<file path="src/rtl/uart_response_tx_if.sv">
// Parser-side handshake and UART line signals for uart_response_tx.
// master = event producer / line observer, slave = the transmitter.
interface uart_response_tx_if;
  logic       i_evt_valid;
  logic [1:0] i_evt_code;
  logic [7:0] i_led;
  logic       o_evt_ready;
  logic       o_tx_serial;
  logic       o_tx_active;
  logic       o_tx_done;

  modport master (
    output i_evt_valid, i_evt_code, i_led,
    input  o_evt_ready, o_tx_serial, o_tx_active, o_tx_done
  );

  modport slave (
    input  i_evt_valid, i_evt_code, i_led,
    output o_evt_ready, o_tx_serial, o_tx_active, o_tx_done
  );
endinterface

</file>
<file path="src/rtl/uart_response_tx.sv">
// Formats a parser result event as an ASCII reply line and sends it 8N1.
// Define UART_RESP_STATUS_EN to build the "L=hh" STATUS reply for code 2.
module uart_response_tx #(
  parameter int CLKS_PER_BIT = 87
) (
  input logic              clk,
  input logic              rst,
  uart_response_tx_if.slave bus
);
  localparam int CW = $clog2(CLKS_PER_BIT);
  localparam logic [CW-1:0] BAUD_LAST = CW'(CLKS_PER_BIT - 1);

  typedef enum logic [1:0] {S_IDLE, S_START, S_DATA, S_STOP} state_t;

  state_t        r_state;
  logic [CW-1:0] r_baud;
  logic [2:0]    r_bit;
  logic [2:0]    r_byte;
  logic [1:0]    r_code;
  logic          r_tx;
  logic          r_ready;
  logic          r_active;
  logic          r_done;
`ifdef UART_RESP_STATUS_EN
  logic [7:0]    r_led;
`endif

  logic [7:0] w_byte;
  logic [2:0] w_last;
  logic       w_baud_end;
  logic       w_accept;

  assign w_baud_end = (r_baud == BAUD_LAST);
  assign w_accept   = bus.i_evt_valid & r_ready;

`ifdef UART_RESP_STATUS_EN
  function automatic logic [7:0] hex_ascii(input logic [3:0] n);
    return (n < 4'd10) ? (8'h30 + {4'h0, n}) : (8'h37 + {4'h0, n});
  endfunction
`endif

  // Reply ROM indexed by the latched code and the current byte position.
  always_comb begin
    w_byte = 8'h0A;
    w_last = 3'd3;
    case (r_code)
      2'd1, 2'd3: begin
        w_last = 3'd4;
        case (r_byte)
          3'd0:    w_byte = 8'h45;
          3'd1:    w_byte = 8'h52;
          3'd2:    w_byte = 8'h52;
          3'd3:    w_byte = 8'h0D;
          default: w_byte = 8'h0A;
        endcase
      end
`ifdef UART_RESP_STATUS_EN
      2'd2: begin
        w_last = 3'd5;
        case (r_byte)
          3'd0:    w_byte = 8'h4C;
          3'd1:    w_byte = 8'h3D;
          3'd2:    w_byte = hex_ascii(r_led[7:4]);
          3'd3:    w_byte = hex_ascii(r_led[3:0]);
          3'd4:    w_byte = 8'h0D;
          default: w_byte = 8'h0A;
        endcase
      end
`endif
      default: begin
        w_last = 3'd3;
        case (r_byte)
          3'd0:    w_byte = 8'h4F;
          3'd1:    w_byte = 8'h4B;
          3'd2:    w_byte = 8'h0D;
          default: w_byte = 8'h0A;
        endcase
      end
    endcase
  end

  // The line is driven from the current state, so it trails the FSM by one cycle.
  always_ff @(posedge clk) begin
    if (rst) begin
      r_state  <= S_IDLE;
      r_baud   <= '0;
      r_bit    <= '0;
      r_byte   <= '0;
      r_code   <= '0;
      r_tx     <= 1'b1;
      r_ready  <= 1'b1;
      r_active <= 1'b0;
      r_done   <= 1'b0;
`ifdef UART_RESP_STATUS_EN
      r_led    <= '0;
`endif
    end else begin
      r_done <= 1'b0;
      if (r_state == S_IDLE) r_baud <= '0;
      else                   r_baud <= w_baud_end ? '0 : r_baud + 1'b1;

      case (r_state)
        S_IDLE: begin
          r_tx <= 1'b1;
          if (w_accept) begin
            r_state  <= S_START;
            r_code   <= bus.i_evt_code;
`ifdef UART_RESP_STATUS_EN
            r_led    <= bus.i_led;
`endif
            r_byte   <= '0;
            r_bit    <= '0;
            r_ready  <= 1'b0;
            r_active <= 1'b1;
          end
        end
        S_START: begin
          r_tx <= 1'b0;
          if (w_baud_end) r_state <= S_DATA;
        end
        S_DATA: begin
          r_tx <= w_byte[r_bit];
          if (w_baud_end) begin
            r_bit <= r_bit + 3'd1;
            if (r_bit == 3'd7) r_state <= S_STOP;
          end
        end
        S_STOP: begin
          r_tx <= 1'b1;
          if (w_baud_end) begin
            if (r_byte == w_last) begin
              r_state  <= S_IDLE;
              r_byte   <= '0;
              r_done   <= 1'b1;
              r_ready  <= 1'b1;
              r_active <= 1'b0;
            end else begin
              r_byte  <= r_byte + 3'd1;
              r_state <= S_START;
            end
          end
        end
        default: r_state <= S_IDLE;
      endcase
    end
  end

  assign bus.o_evt_ready = r_ready;
  assign bus.o_tx_serial = r_tx;
  assign bus.o_tx_active = r_active;
  assign bus.o_tx_done   = r_done;
endmodule

</file>
<file path="src/flat_wrapper.sv">
// flat-port wrapper written by rule: the top's interface ports become plain ports
module uart_response_tx_flat 
#(
  parameter int CLKS_PER_BIT = 87
)
  (clk, rst, bus_i_evt_valid, bus_i_evt_code, bus_i_led, bus_o_evt_ready, bus_o_tx_serial, bus_o_tx_active, bus_o_tx_done);
  uart_response_tx_if bus_i ();
  input logic clk;
  input logic rst;
  input wire logic [$bits(bus_i.i_evt_valid)-1:0] bus_i_evt_valid;
  input wire logic [$bits(bus_i.i_evt_code)-1:0] bus_i_evt_code;
  input wire logic [$bits(bus_i.i_led)-1:0] bus_i_led;
  output wire logic [$bits(bus_i.o_evt_ready)-1:0] bus_o_evt_ready;
  output wire logic [$bits(bus_i.o_tx_serial)-1:0] bus_o_tx_serial;
  output wire logic [$bits(bus_i.o_tx_active)-1:0] bus_o_tx_active;
  output wire logic [$bits(bus_i.o_tx_done)-1:0] bus_o_tx_done;
  assign bus_i.i_evt_valid = bus_i_evt_valid;
  assign bus_i.i_evt_code = bus_i_evt_code;
  assign bus_i.i_led = bus_i_led;
  assign bus_o_evt_ready = bus_i.o_evt_ready;
  assign bus_o_tx_serial = bus_i.o_tx_serial;
  assign bus_o_tx_active = bus_i.o_tx_active;
  assign bus_o_tx_done = bus_i.o_tx_done;
  uart_response_tx #(.CLKS_PER_BIT(CLKS_PER_BIT)) u_core (.clk(clk), .rst(rst), .bus(bus_i));
endmodule
</file>
<file path="config.mk">
export PLATFORM = asap7
export DESIGN_NAME = uart_response_tx_flat
export DESIGN_NICKNAME = d
export VERILOG_FILES = /design/src/rtl/uart_response_tx_if.sv /design/src/rtl/uart_response_tx.sv /design/src/flat_wrapper.sv
export SDC_FILE = /design/constraint.sdc
export NUM_CORES = 1
export LEC_CHECK = 0
export BUFFER_PORTS_ARGS = -buffer_cell BUFx2_ASAP7_75t_R
export CAP_MARGIN = 40
export CORE_MARGIN = 1
export CORE_UTILIZATION = 45
export CORNER = WC
export CTS_CLUSTER_DIAMETER = 50
export DETAILED_ROUTE_END_ITERATION = 8
export PLACE_DENSITY = 0.63
export SLEW_MARGIN = 20
export SYNTH_ARGS = -nofsm -noshare
export SYNTH_HDL_FRONTEND = slang
export SYNTH_SLANG_ARGS = --single-unit
</file>
<file path="constraint.sdc">
# times in ps, capacitances in fF
create_clock -name clk -period 440 [get_ports clk]
set_input_delay 44 -clock clk [delete_from_list [all_inputs] [get_ports clk]]
set_output_delay 44 -clock clk [all_outputs]
set_load 1 [all_outputs]
</file>
After elaboration in Yosys (flattened, before gate mapping). Cells that the tools add are included. Widths: inputs -> output; s select.

Bits in registers: 21. Logic and storage cells: 76.

Add/subtract/negate cells: 3. $lt $le $gt $ge: 1. Eq/ne operators: 17. Muxes and demuxes: 29. Bitwise gates (word level): 3. Reductions and logical operators: 14.

Operator list (count): $pmux 7 s3 (2); $mux 3 (5); $ne 2x1->1 const B (6); $pmux 3 s2 (2); $mux 2 (5); $mux 1 (9); $mux 8 (1); $pmux 2 s4 (1); $add 7x1->7 const B (1); $eq 7x7->1 const B (1); $add 3x1->3 const B (2); $eq 2x2->1 const B (3); $eq 3x2->1 const B (2); $reduce_and 3->1 (2); $reduce_or 2->1 (3); $reduce_or 3->1 (2); $reduce_and 5->1 (1); $eq 2x1->1 const B (2); $lt 3x4->1 const B (1); $pmux 1 s2 (2); $reduce_and 4->1 (1); $reduce_bool 2->1 (2); $bmux 1 s3 (1); $eq 3x1->1 const B (1); other kinds (8) (9).

Logic depth before layout (Yosys ltp). Gate-level depths: netlist of the first run.

Word-level depth: 7. Depth in mapped cells: 8.

Worst setup path before layout of the first run. OpenSTA, ideal clock, no wires.

Path kind: flip-flop to flip-flop. From: reg u_core.r_baud[1]. To: reg u_core.r_bit[2]. Library setup time: 7.9 ps. Arrival time: 408.9 ps. Required time: 432.1 ps. Slack: 23.2 ps. Cell stages (with the launch flop): 8. Path buffers: 2. Cell sequence: DFFHQNx1 OR2x2 OR5x1 BUFx6f OA21x2 AO21x1 OA211x2 BUFx6f.

Word-level cells in the longest chain between the ends: 3.

Ends and longest elaborated chain: start: declaration (line uart_response_tx.sv:16) `logic [CW-1:0] r_baud;`; start signal: assignment (line uart_response_tx.sv:100) `else r_baud <= w_baud_end ? '0 : r_baud + 1'b1;`; $eq 7x7->1 (line uart_response_tx.sv:33) `assign w_baud_end = (r_baud == BAUD_LAST);`; $ne 2x1->1 (no source line); $reduce_and 3->1 (no source line); end signal: assignment (line uart_response_tx.sv:124) `r_bit <= r_bit + 3'd1;`; end: declaration (line uart_response_tx.sv:17) `logic [2:0] r_bit;`.

Every way passes these cells. A chain may end at the register's enable or synchronous reset.

Final worst setup path of the first run.
From: reg u_core.r_baud[6]. To: reg u_core.r_byte[2].

Word-level cells in the longest chain between the ends: 3.

Ends and longest elaborated chain: $eq 7x7->1 (line uart_response_tx.sv:33); $ne 2x1->1 (no source line); $reduce_and 3->1 (no source line); end signal: assignment (line uart_response_tx.sv:138) `r_byte <= r_byte + 3'd1;`; end: declaration (line uart_response_tx.sv:18) `logic [2:0] r_byte;`.

Every way passes these cells.

==> impl_summary.txt, run 1 <==
----------------------------------------------------
[Outcome]
  Run status ... finished, final reports clean

[Clocking]
  Number of buffers on the longest clock path ... 2
  Root buffer cell ... BUFx2_ASAP7_75t_R
  Total CTS buffers ... 3
  Clk slew on worst S/H paths ... 55 ps
  CTS H-tree lvls ... 1
  Clk sink count ... 20
  TritonCTS clock tree ... done
  Setup repair bufs after CTS ... 0
  Worst-skew pair later-pin latency ... 69 ps

[GRT]
  Pin count of the biggest net entering global routing ... 12
  Number of global-route vias before repair ... ~1000
  First-pass GRT wire length ... around 420 microns
  Remaining global-route overflow ... 0
  Global router's overall resource usage ... 5.36%

[Cells and area]
  Net count, final ... about 150
  Non-filler cells in the finished layout ... 179
  Fillcell total ... 178
  Layout area overhead ... 10.2%
  Diodes inserted ... 0
  Proportion of layout cells with a drive suffix above 1 ... 30.7%
  Utilization after layout ... 52.1%

[Die]
  Die extent in y ... 7.92 microns
  Core Footprint ... 33.4 sq um
  Floorplan row count ... 21
  Initial core utilization ... roughly 47%
  Die outline area ... 62.7 sq um
  Die Span X ... ~8 microns
  I/O pin cnt ... 17

[Critical path]
  Launch point of the worst reg-to-reg path ... u_core.r_baud[6]
  Required time at the endpoint of the critical path ... just under 500 ps
  Arrival time reported for the critical path endpoint ... 463 ps
  Type of the setup path with the least slack ... flip-flop to flip-flop
  Slack of the worst reg-to-reg path ... around 25 ps
  Crit Path Max Fanout ... 7
  Worst-case reg-to-reg path depth ... 5
  Startpoint type of the worst setup path ... flip-flop
  Sort of element at the end of the critical path ... flip-flop
  End of the worst register-to-register path ... u_core.r_byte[2]

[Route]
  Drt total wl ... between 200 and 250 microns
  Number of routed nets with antenna violations ... 0
  TritonRoute pass-1 iters ... 2
  Post-DR wirelength/cell ... between 1 and 1.5 microns
  DR DRC count ... 0
  Vias per cell ... 6.10
  Via count ... about 1100
  Number of DRC violations after detailed-routing iteration 0 ... 31

[STA]
  TNS Setup ... 0 ps
  Count of pins over their slew limit ... 0
  Worst slew margin relative to its limit ... roughly 70%
  Shortest clock period the worst path allows after layout ... 415 ps
  RSZ-0062 raised after global routing ... no
  Highest Clock Rate ... between 2 and 2.5 GHz
  Fin crit share ... around 94%
  Final Hold Viols ... 0
  Measured slew at the worst slew-check pin ... 99.1 ps
  Least setup slack across all paths after layout ... 25.2 ps
  Skew final ... 6.65 ps
  Final setup viols ... 0

[Pwr]
  Areal power density over the cells ... 4570 mW/mm^2
  Static Leak ... about 210 nW
  Peak supply drop ... about 2.7 mV

[Min path]
  Class of the worst hold path ... input port to flip-flop
  Hold path endpoint ... u_core.r_code[0]
  Hold path start ... bus_i_evt_code[0]
  Count of cells along the worst hold path ... 2

[Place]
  Number of cells after detailed placement ... 174
  Last weighted congestion value of the routability-driven placer ... 0.491
  Pre-CTS WS ... 32.3 ps
  Total half-perimeter wirelength after legalization and detailed placement ... roughly 180 microns
  Port Buf Inserts ... 7

[Synthesis]
  Post-synthesis cell type count ... 27
  Sequential cell area fraction in the yosys report ... 37.0%
  Avg Inst Size Synth ... 0.123 sq um
  Post-Synthesis Cell Area ... about 16 sq um
  YS warnings ... 1
  Synthesized instance count ... about 130
  Mapped Nets ... 141
  Yosys reg bits ... 20

[Flow run]
  Number of maximum-capacitance violations ... 0

----------------------------------------------------
-- per-layer routing --
layer / vias up / routed length, microns / GRT usage, %
M4: 5 / 16 / 1.79
M6: 0 / 0 / 0
M5: 0 / 4 / 1.86
M1: 449 / - / -
M2: 598 / 113 / 12.9
M7: - / 0 / 0
M3: 40 / 105 / 9.78
-- worst max-delay path by stage --
| stage | startpoint | depth (start not counted) | end | slack, ps |
|---|---|---|---|---|
| after CTS | u_core.r_baud[6] | 5 | u_core.r_byte[2] | 25 |
| after detailed placement | u_core.r_baud[6] | 5 | u_core.r_byte[2] | 32 |
| after global routing | u_core.r_baud[6] | 5 | u_core.r_byte[2] | 17 |
| final | u_core.r_baud[6] | 5 | u_core.r_byte[2] | 25 |
| after floorplan | u_core.r_baud[1] | 7 | u_core.r_bit[2] | 23 |
| after global placement | u_core.r_baud[6] | 5 | u_core.r_byte[2] | 34 |
-- metrics by stage --
| stage | hold WS, ps | total power, mW | cell area [sq um] |
|---|---|---|---|
| after floorplan | 70.4 | 0.0582 | 15.8 |
| after global placement | 83.3 | 0.0596 | 17.0 |
| after detailed placement | 83.9 | 0.0596 | 17.0 |
| after CTS | 15.0 | 0.0799 | 17.4 |
| after global routing | 12.7 | 0.0816 | 17.4 |
| final | 15.9 | 0.0795 | 17.4 |
-- timing repair --
action / 4_1_cts / 5_1_grt
hold endpoints to repair: 2 / 0
gates resized for setup: 0 / 0
hold buffers: 1 / 0
-- synth_stat cells (all sizes together) --
master,number,share of area (%)
AO32,1,0.74
AOI211,1,1.1
OA211,4,3.0
XOR2,2,2.0
NOR2,3,1.7
XNOR2,2,2.0
AO22,1,0.83
OR4,2,1.3
AO221,1,0.92
NOR3,1,1.0
OR3,10,5.5
OAI21,3,2.2
DFFHQN,20,37
AND4,1,0.65
NAND2,7,3.9
OR2,4,2.2
AND3,12,6.7
OR5,2,1.5
OA21,6,3.9
INV,17,4.7
BUF,10,6.7
AOI21,3,2.2
AO21,10,5.5
AND2,5,2.8
-- layout by cell type, fill, tap and decap left out --
| cell | netlist | routed |
|---|---|---|
| OAI21x1_ASAP7_75t_R | 3 | 3 |
| NOR2x1_ASAP7_75t_R | 3 | 3 |
| AO22x1_ASAP7_75t_R | 1 | 1 |
| NOR3x1_ASAP7_75t_R | 1 | 1 |
| AND3x1_ASAP7_75t_R | 12 | 12 |
| INVx1_ASAP7_75t_R | 17 | 17 |
| AOI21x1_ASAP7_75t_R | 3 | 3 |
| BUFx4f_ASAP7_75t_R | 0 | 1 |
| OR4x1_ASAP7_75t_R | 2 | 2 |
| AND2x2_ASAP7_75t_R | 5 | 5 |
| OR3x1_ASAP7_75t_R | 10 | 10 |
| AND4x1_ASAP7_75t_R | 1 | 1 |
| XNOR2x2_ASAP7_75t_R | 2 | 2 |
| OR2x2_ASAP7_75t_R | 4 | 4 |
| OR5x1_ASAP7_75t_R | 2 | 2 |
| AO221x1_ASAP7_75t_R | 1 | 1 |
| OA21x2_ASAP7_75t_R | 6 | 6 |
| AO21x1_ASAP7_75t_R | 10 | 10 |
| OA211x2_ASAP7_75t_R | 4 | 4 |
| XOR2x2_ASAP7_75t_R | 2 | 2 |
| AO32x1_ASAP7_75t_R | 1 | 1 |
| BUFx2_ASAP7_75t_R | 4 | 18 |
| NAND2x1_ASAP7_75t_R | 7 | 7 |
| DFFHQNx1_ASAP7_75t_R | 20 | 20 |
| AOI211x1_ASAP7_75t_R | 1 | 1 |
-- worst max-delay path, stage by stage (launching register included) --
cell and delay [ps]:
DFFHQNx1_ASAP7_75t_R 94, OR2x2_ASAP7_75t_R 41, OR5x1_ASAP7_75t_R 105, OA21x2_ASAP7_75t_R 58, OR5x1_ASAP7_75t_R 75, AOI21x1_ASAP7_75t_R 20
-- power breakdown --
| part | switching (mW) | internal (mW) | leakage (nW) | total [mW] |
|---|---|---|---|---|
| Clock | 0.0129 | 0.00871 | 4.71 | 0.0216 |
| Sequential | 0.000924 | 0.0440 | 53.0 | 0.0450 |
| Combinational | 0.00610 | 0.00669 | 149 | 0.0129 |
| Total | 0.0199 | 0.0594 | 207 | 0.0795 |
-- flip-flops by register name, indices dropped and copies added (netlist names) --
register and flops:
u_core.r_baud 7, u_core.bus.o_tx_active 1, u_core.r_code 1, u_core.bus.o_evt_ready 1, u_core.bus.o_tx_serial 1, u_core.r_byte 3
u_core.r_state 2, u_core.r_bit 3, u_core.bus.o_tx_done 1
-- cell type report --
type | count | area (sq um) | area share [%]
Clock buffer | 4 | 0.335 | 1.93
Inverter | 17 | 0.744 | 4.28
Multi-Input combinational cell | 81 | 8.15 | 46.9
Sequential cell | 20 | 5.83 | 33.6
Tap cell | 42 | 1.22 | 7.05
Timing Repair Buffer | 15 | 1.09 | 6.29
-- cell families (layout without fill, tap and decap cells) --
kind of cell,count (synthesis),after routing,share of synthesized area [%]
xor gates and xnor gates,4,4,4.07
AOI/OAI and AO/OA,30,30,20.4
DFF,20,20,37.0
and+or+nand+nor,47,47,27.2
buffers and inverters,27,36,11.4
(Power assumes the default switching activity.)
==> inputs of run 2 (changes only) <==
- CELL_PAD_IN_SITES_DETAIL_PLACEMENT: not set -> 0
- CELL_PAD_IN_SITES_GLOBAL_PLACEMENT: not set -> 1
- CORE_UTILIZATION: 45 -> 40
- PLACE_DENSITY: 0.63 -> 0.72
- clock period: 440 -> 340 ps (I/O delays scaled with it)
==> impl_summary.txt, run 2 (synthesis results as in run 1) <==
----------------------------------------------------
[Clocking]
  Clk sink count ... 20
  Number of buffers on the longest clock path ... 2
  Clk slew on worst S/H paths ... 48 ps
  Total CTS buffers ... 3
  TritonCTS clock tree ... done
  Worst-skew pair later-pin latency ... 67 ps
  Root buffer cell ... BUFx2_ASAP7_75t_R
  CTS H-tree lvls ... 1

[Min path]
  Class of the worst hold path ... input port to flip-flop
  Hold path start ... bus_i_evt_code[0]

[Critical path]
  Sort of element at the end of the critical path ... flip-flop
  Most frequent CP cell ... OR5x1_ASAP7_75t_R
  Required time at the endpoint of the critical path ... between 300 and 400 ps
  Arrival time reported for the critical path endpoint ... 424 ps
  Critical-path cell with the highest stage delay ... DFFHQNx1_ASAP7_75t_R
  Longest individual stage delay on the worst path ... 91 ps
  Worst path cell trace ... OR2x2 > OR5x1 > OA21x2 > OR5x1 > AOI21x1
  Worst setup path startpoint ... u_core.r_baud[6]
  Slack of the worst reg-to-reg path ... -38 ps
  Type of the setup path with the least slack ... flip-flop to flip-flop
  Crit Path Max Fanout ... 5
  Startpoint type of the worst setup path ... flip-flop
  Launch point of the worst reg-to-reg path ... u_core.r_baud[6]

[STA]
  Worst slew margin relative to its limit ... 74.2%
  Fin crit share ... 111%
  Count of pins over their slew limit ... 0
  Skew final ... 6.09 ps
  Final Hold Viols ... 0
  Shortest clock period the worst path allows after layout ... 378 ps
  Measured slew at the worst slew-check pin ... 82.7 ps
  RSZ-0062 raised after global routing ... yes
  Highest Clock Rate ... 2.65 GHz
  Tightest hold margin ... 12.2 ps
  TNS Setup ... -282 ps
  Least setup slack across all paths after layout ... -37.6 ps
  Final setup viols ... 18

[Cells and area]
  Utilization after layout ... between 50% and 60%
  Non-filler cells in the finished layout ... 210
  Most flop-heavy register ... u_core.r_baud
  Highest-count cells in the layout ignoring fill and taps ... BUFx2_ASAP7_75t_R, DFFHQNx1_ASAP7_75t_R, INVx1_ASAP7_75t_R
  Fin area ... 19.9 sq um
  Diodes inserted ... 0
  Proportion of layout cells with a drive suffix above 1 ... 44.6%
  Net count, final ... around 180
  Most common cell after layout, fill and taps aside ... BUFx2_ASAP7_75t_R
  Largest regs ... u_core.r_baud (7), u_core.r_bit (3), u_core.r_byte (3)
  Layout area overhead ... 26.1%
  Number of flip-flops under the largest register name ... 7

[Route]
  DR DRC count ... 0
  Routed M3 length ... 136 microns
  Number of routed nets with antenna violations ... 0
  M4 layer wire length in the routed design ... around 14 microns
  TritonRoute pass-1 iters ... 2
  Post-DR wirelength/cell ... 1.34 microns
  Number of DRC violations after detailed-routing iteration 0 ... 15
  Drt total wl ... 281 microns
  Vias per cell ... 5.54
  M2 WL ... 121 microns
  Via count ... 1164

[Pwr]
  Final Total Pwr ... 0.101 mW
  Static Leak ... ~260 nW
  Peak supply drop ... ~1.8 mV
  Areal power density over the cells ... 5090 mW/mm^2

[Place]
  Last weighted congestion value of the routability-driven placer ... roughly 0.46
  Pre-CTS WS ... -37.3 ps
  Total half-perimeter wirelength after legalization and detailed placement ... 218 microns
  Port Buf Inserts ... 7
  Cell area reported after detailed placement ... 18.9 sq um
  Number of cells after detailed placement ... about 200

[GRT]
  First-pass GRT wire length ... 474 microns
  Global router's overall resource usage ... under 10%
  Remaining global-route overflow ... 0
  Pin count of the biggest net entering global routing ... 11
  Number of global-route vias before repair ... 1092

[Die]
  Die Span X ... around 8.3 microns
  Core Footprint ... around 37 sq um
  Die extent in y ... 8.28 microns
  Initial core utilization ... 42.8%
  Floorplan row count ... 22
  I/O pin cnt ... 17
  Die outline area ... 68.6 sq um

[Outcome]
  Run status ... complete, but fails checks
  Violated checks ... setup timing

[Flow run]
  Number of maximum-capacitance violations ... 0

----------------------------------------------------
==> run 2: final timing paths <==
| kind | depth (start not counted) | endpoint |
|---|---|---|
| setup reg to reg | 5 | u_core.r_byte[2] |
| setup / recovery | 5 | u_core.r_byte[2] |
| hold reg to reg | 2 | u_core.bus.o_tx_active |
| hold / removal | 2 | u_core.r_code[0] |
==> run 2: repair_timing <==
| item | in CTS | in global routing |
|---|---|---|
| setup buffers | 3 | 3 |
| pin swaps | 6 | 7 |
| hold buffers | 2 | 0 |
| cloned | 0 | 0 |
| endpoints found under the hold margin | 4 | 0 |
| setup endpoints to repair | 18 | 19 |
| resized for setup | 6 | 0 |
==> run 2: worst max-delay path, delay by kind of cell, from the launching register on <==
family / cells / cell delay (ps)
AOI/OAI and AO/OA: 2 / 70
and+or+nand+nor: 3 / 196
DFF: 1 / 91
==> run 2: area by class of cell <==
type / count / area, sq um
Sequential cell: 20 / 5.83
Multi-Input combinational cell: 81 / 8.28
Clock buffer: 3 / 0.219
Tap cell: 44 / 1.28
Inverter: 17 / 0.758
Fill cell: 207 / 17.0
Timing Repair Buffer: 45 / 3.51
==> run 2: report_power, final <==
part / internal [mW] / leakage [nW] / switching (mW) / total (mW)
combinational: 0.0114 / 208 / 0.00856 / 0.0201
sequential: 0.0569 / 53.0 / 0.00157 / 0.0586
clock: 0.00716 / 2.83 / 0.0154 / 0.0225
==> run 2: metal layers <==
metal | share of wire [%] | vias up | GRT usage (%)
M2 | 43 | 613 | 12.5
M4 | 5.0 | 9 | 1.52
M7 | 0 | - | 0
M3 | 48 | 34 | 10.4
M5 | 2.8 | 0 | 2.11
M6 | 0 | 0 | 0
M1 | - | 508 | -
==> inputs of run 3 (changes only) <==
- SKIP_LAST_GASP: not set -> 1
==> impl_summary.txt, run 3 (synthesis results as in run 1) <==
----------------------------------------------------
[Outcome]
  Run status ... complete, but fails checks
  Violated checks ... setup timing

[Critical path]
  Family with the most delay on the worst path ... simple AND/OR/NAND/NOR gates
  Longest individual stage delay on the worst path ... a little over 90 ps
  Worst setup path endpoint ... u_core.r_byte[2]
  Arrival time reported for the critical path endpoint ... 424 ps
  Worst path bufs/invs ... 0
  Slack of the worst reg-to-reg path ... -38 ps
  Worst-case reg-to-reg path depth ... 5
  Most frequent CP cell ... OR5x1_ASAP7_75t_R
  Critical-path cell with the highest stage delay ... DFFHQNx1_ASAP7_75t_R
  End of the worst register-to-register path ... u_core.r_byte[2]
  Required time at the endpoint of the critical path ... about 390 ps
  Crit Path Max Fanout ... 5
  Worst path cell trace ... OR2x2 > OR5x1 > OA21x2 > OR5x1 > AOI21x1
  Type of the setup path with the least slack ... flip-flop to flip-flop
  Startpoint type of the worst setup path ... flip-flop
  Sort of element at the end of the critical path ... flip-flop
  Critical path depth in cells ... 5
  Launch point of the worst reg-to-reg path ... u_core.r_baud[6]
  Worst setup path startpoint ... u_core.r_baud[6]

[GRT]
  Remaining global-route overflow ... 0
  First-pass GRT wire length ... around 470 microns
  Pin count of the biggest net entering global routing ... 11
  Number of global-route vias before repair ... roughly 1100
  Global router's overall resource usage ... 5.42%

[STA]
  RSZ-0062 raised after global routing ... yes
  Count of pins over their slew limit ... 0
  Final setup viols ... 18
  Highest Clock Rate ... 2.65 GHz
  Fin crit share ... 111%
  Measured slew at the worst slew-check pin ... approximately 83 ps
  Shortest clock period the worst path allows after layout ... 378 ps
  TNS Setup ... -286 ps
  Final Hold Viols ... 0
  Worst slew margin relative to its limit ... 73.9%
  Least setup slack across all paths after layout ... -37.8 ps
  Skew final ... 6.08 ps

[Place]
  Total half-perimeter wirelength after legalization and detailed placement ... 218 microns
  Cell area reported after detailed placement ... 18.9 sq um
  Last weighted congestion value of the routability-driven placer ... approximately 0.46
  Port Buf Inserts ... 7

[Clocking]
  Root buffer cell ... BUFx2_ASAP7_75t_R
  Total CTS buffers ... 3
  Clk sink count ... 20
  Number of buffers on the longest clock path ... 2
  Clk slew on worst S/H paths ... 48 ps
  CTS H-tree lvls ... 1
  TritonCTS clock tree ... done
  Worst-skew pair later-pin latency ... 67 ps

[Route]
  Post-DR wirelength/cell ... 1.34 microns
  Vias per cell ... 5.56
  DR DRC count ... 0
  Number of DRC violations after detailed-routing iteration 0 ... 14
  Drt total wl ... 281 microns
  TritonRoute pass-1 iters ... 2
  Via count ... roughly 1200
  Number of routed nets with antenna violations ... 0

[Pwr]
  Static Leak ... ~260 nW
  Peak supply drop ... 1.82 mV
  Areal power density over the cells ... 5100 mW/mm^2

[Cells and area]
  Largest regs ... u_core.r_baud (7), u_core.r_bit (3), u_core.r_byte (3)
  Fillcell total ... 207
  Net count, final ... 180
  Layout area overhead ... 25.2%
  Combined area of the multi-input logic cells ... 8.22 sq um
  Number of flip-flops under the largest register name ... 7
  Reg area ... 5.83 sq um
  Highest-count cells in the layout ignoring fill and taps ... BUFx2_ASAP7_75t_R, DFFHQNx1_ASAP7_75t_R, INVx1_ASAP7_75t_R
  Diodes inserted ... 0
  Proportion of layout cells with a drive suffix above 1 ... 44.2%
  Fin area ... roughly 20 sq um
  Most common cell after layout, fill and taps aside ... BUFx2_ASAP7_75t_R
  Most flop-heavy register ... u_core.r_baud

[Die]
  I/O pin cnt ... 17
  Die Span X ... 8.28 microns
  Initial core utilization ... 42.8%
  Floorplan row count ... 22
  Die extent in y ... 8.28 microns
  Die outline area ... 68.6 sq um
  Core Footprint ... 36.9 sq um

[Min path]
  Class of the worst hold path ... input port to flip-flop

[Flow run]
  Number of maximum-capacitance violations ... 0

----------------------------------------------------
-- run 3: report_power, final --
part | internal (mW) | switching (mW) | total, mW
sequential | 0.0569 | 0.00151 | 0.0585
clock | 0.00716 | 0.0154 | 0.0225
combinational | 0.0110 | 0.00853 | 0.0198
-- run 3: layout make-up --
class / count / share of cell area, %
clock buffer: 3 / 1.11
inverter: 17 / 3.84
multi-input combinational: 81 / 41.6
sequential: 20 / 29.5
tap: 44 / 6.49
timing repair buffer: 44 / 17.4
-- run 3: repair_timing --
item                       CTS  global route
resized for setup            5             0
hold buffers                 2             0
hold endpoints to repair     4             0
pin swaps                    6             5
setup buffers                3             2
setup endpoints to repair   18            19
-- run 3: metal layers --
| layer | global-route usage [%] | routed length (microns) |
|---|---|---|
| M7 | 0 | 0 |
| M6 | 0 | 0 |
| M5 | 2.11 | 8 |
| M4 | 1.52 | 17 |
| M3 | 10.4 | 136 |
| M2 | 12.5 | 119 |
-- run 3: per-stage QoR --
stage          hold WS, ps  total power, mW  instances  setup WS, ps  utilization, %
6_report              12.3            0.101        209         -37.8            53.6
5_1_grt               6.25            0.104        209         -47.7            53.6
4_1_cts               10.2            0.101        207         -42.1            53.2
3_5_place_dp          74.1           0.0798        199         -37.3            51.2
3_3_place_gp          73.5           0.0795        199         -36.3            51.2
2_1_floorplan         60.8           0.0753        128         -71.2               -
-- run 3: worst min path at each step --
stage	startpoint	to	slack, ps	cells after the start
2_1_floorplan	rst	u_core.bus.o_tx_active	61	2
3_3_place_gp	rst	u_core.bus.o_tx_active	74	2
3_5_place_dp	rst	u_core.r_byte[2]	74	2
4_1_cts	bus_i_evt_code[0]	u_core.r_code[0]	10	2
5_1_grt	bus_i_evt_code[0]	u_core.r_code[0]	6	2
6_report	bus_i_evt_code[0]	u_core.r_code[0]	12	2
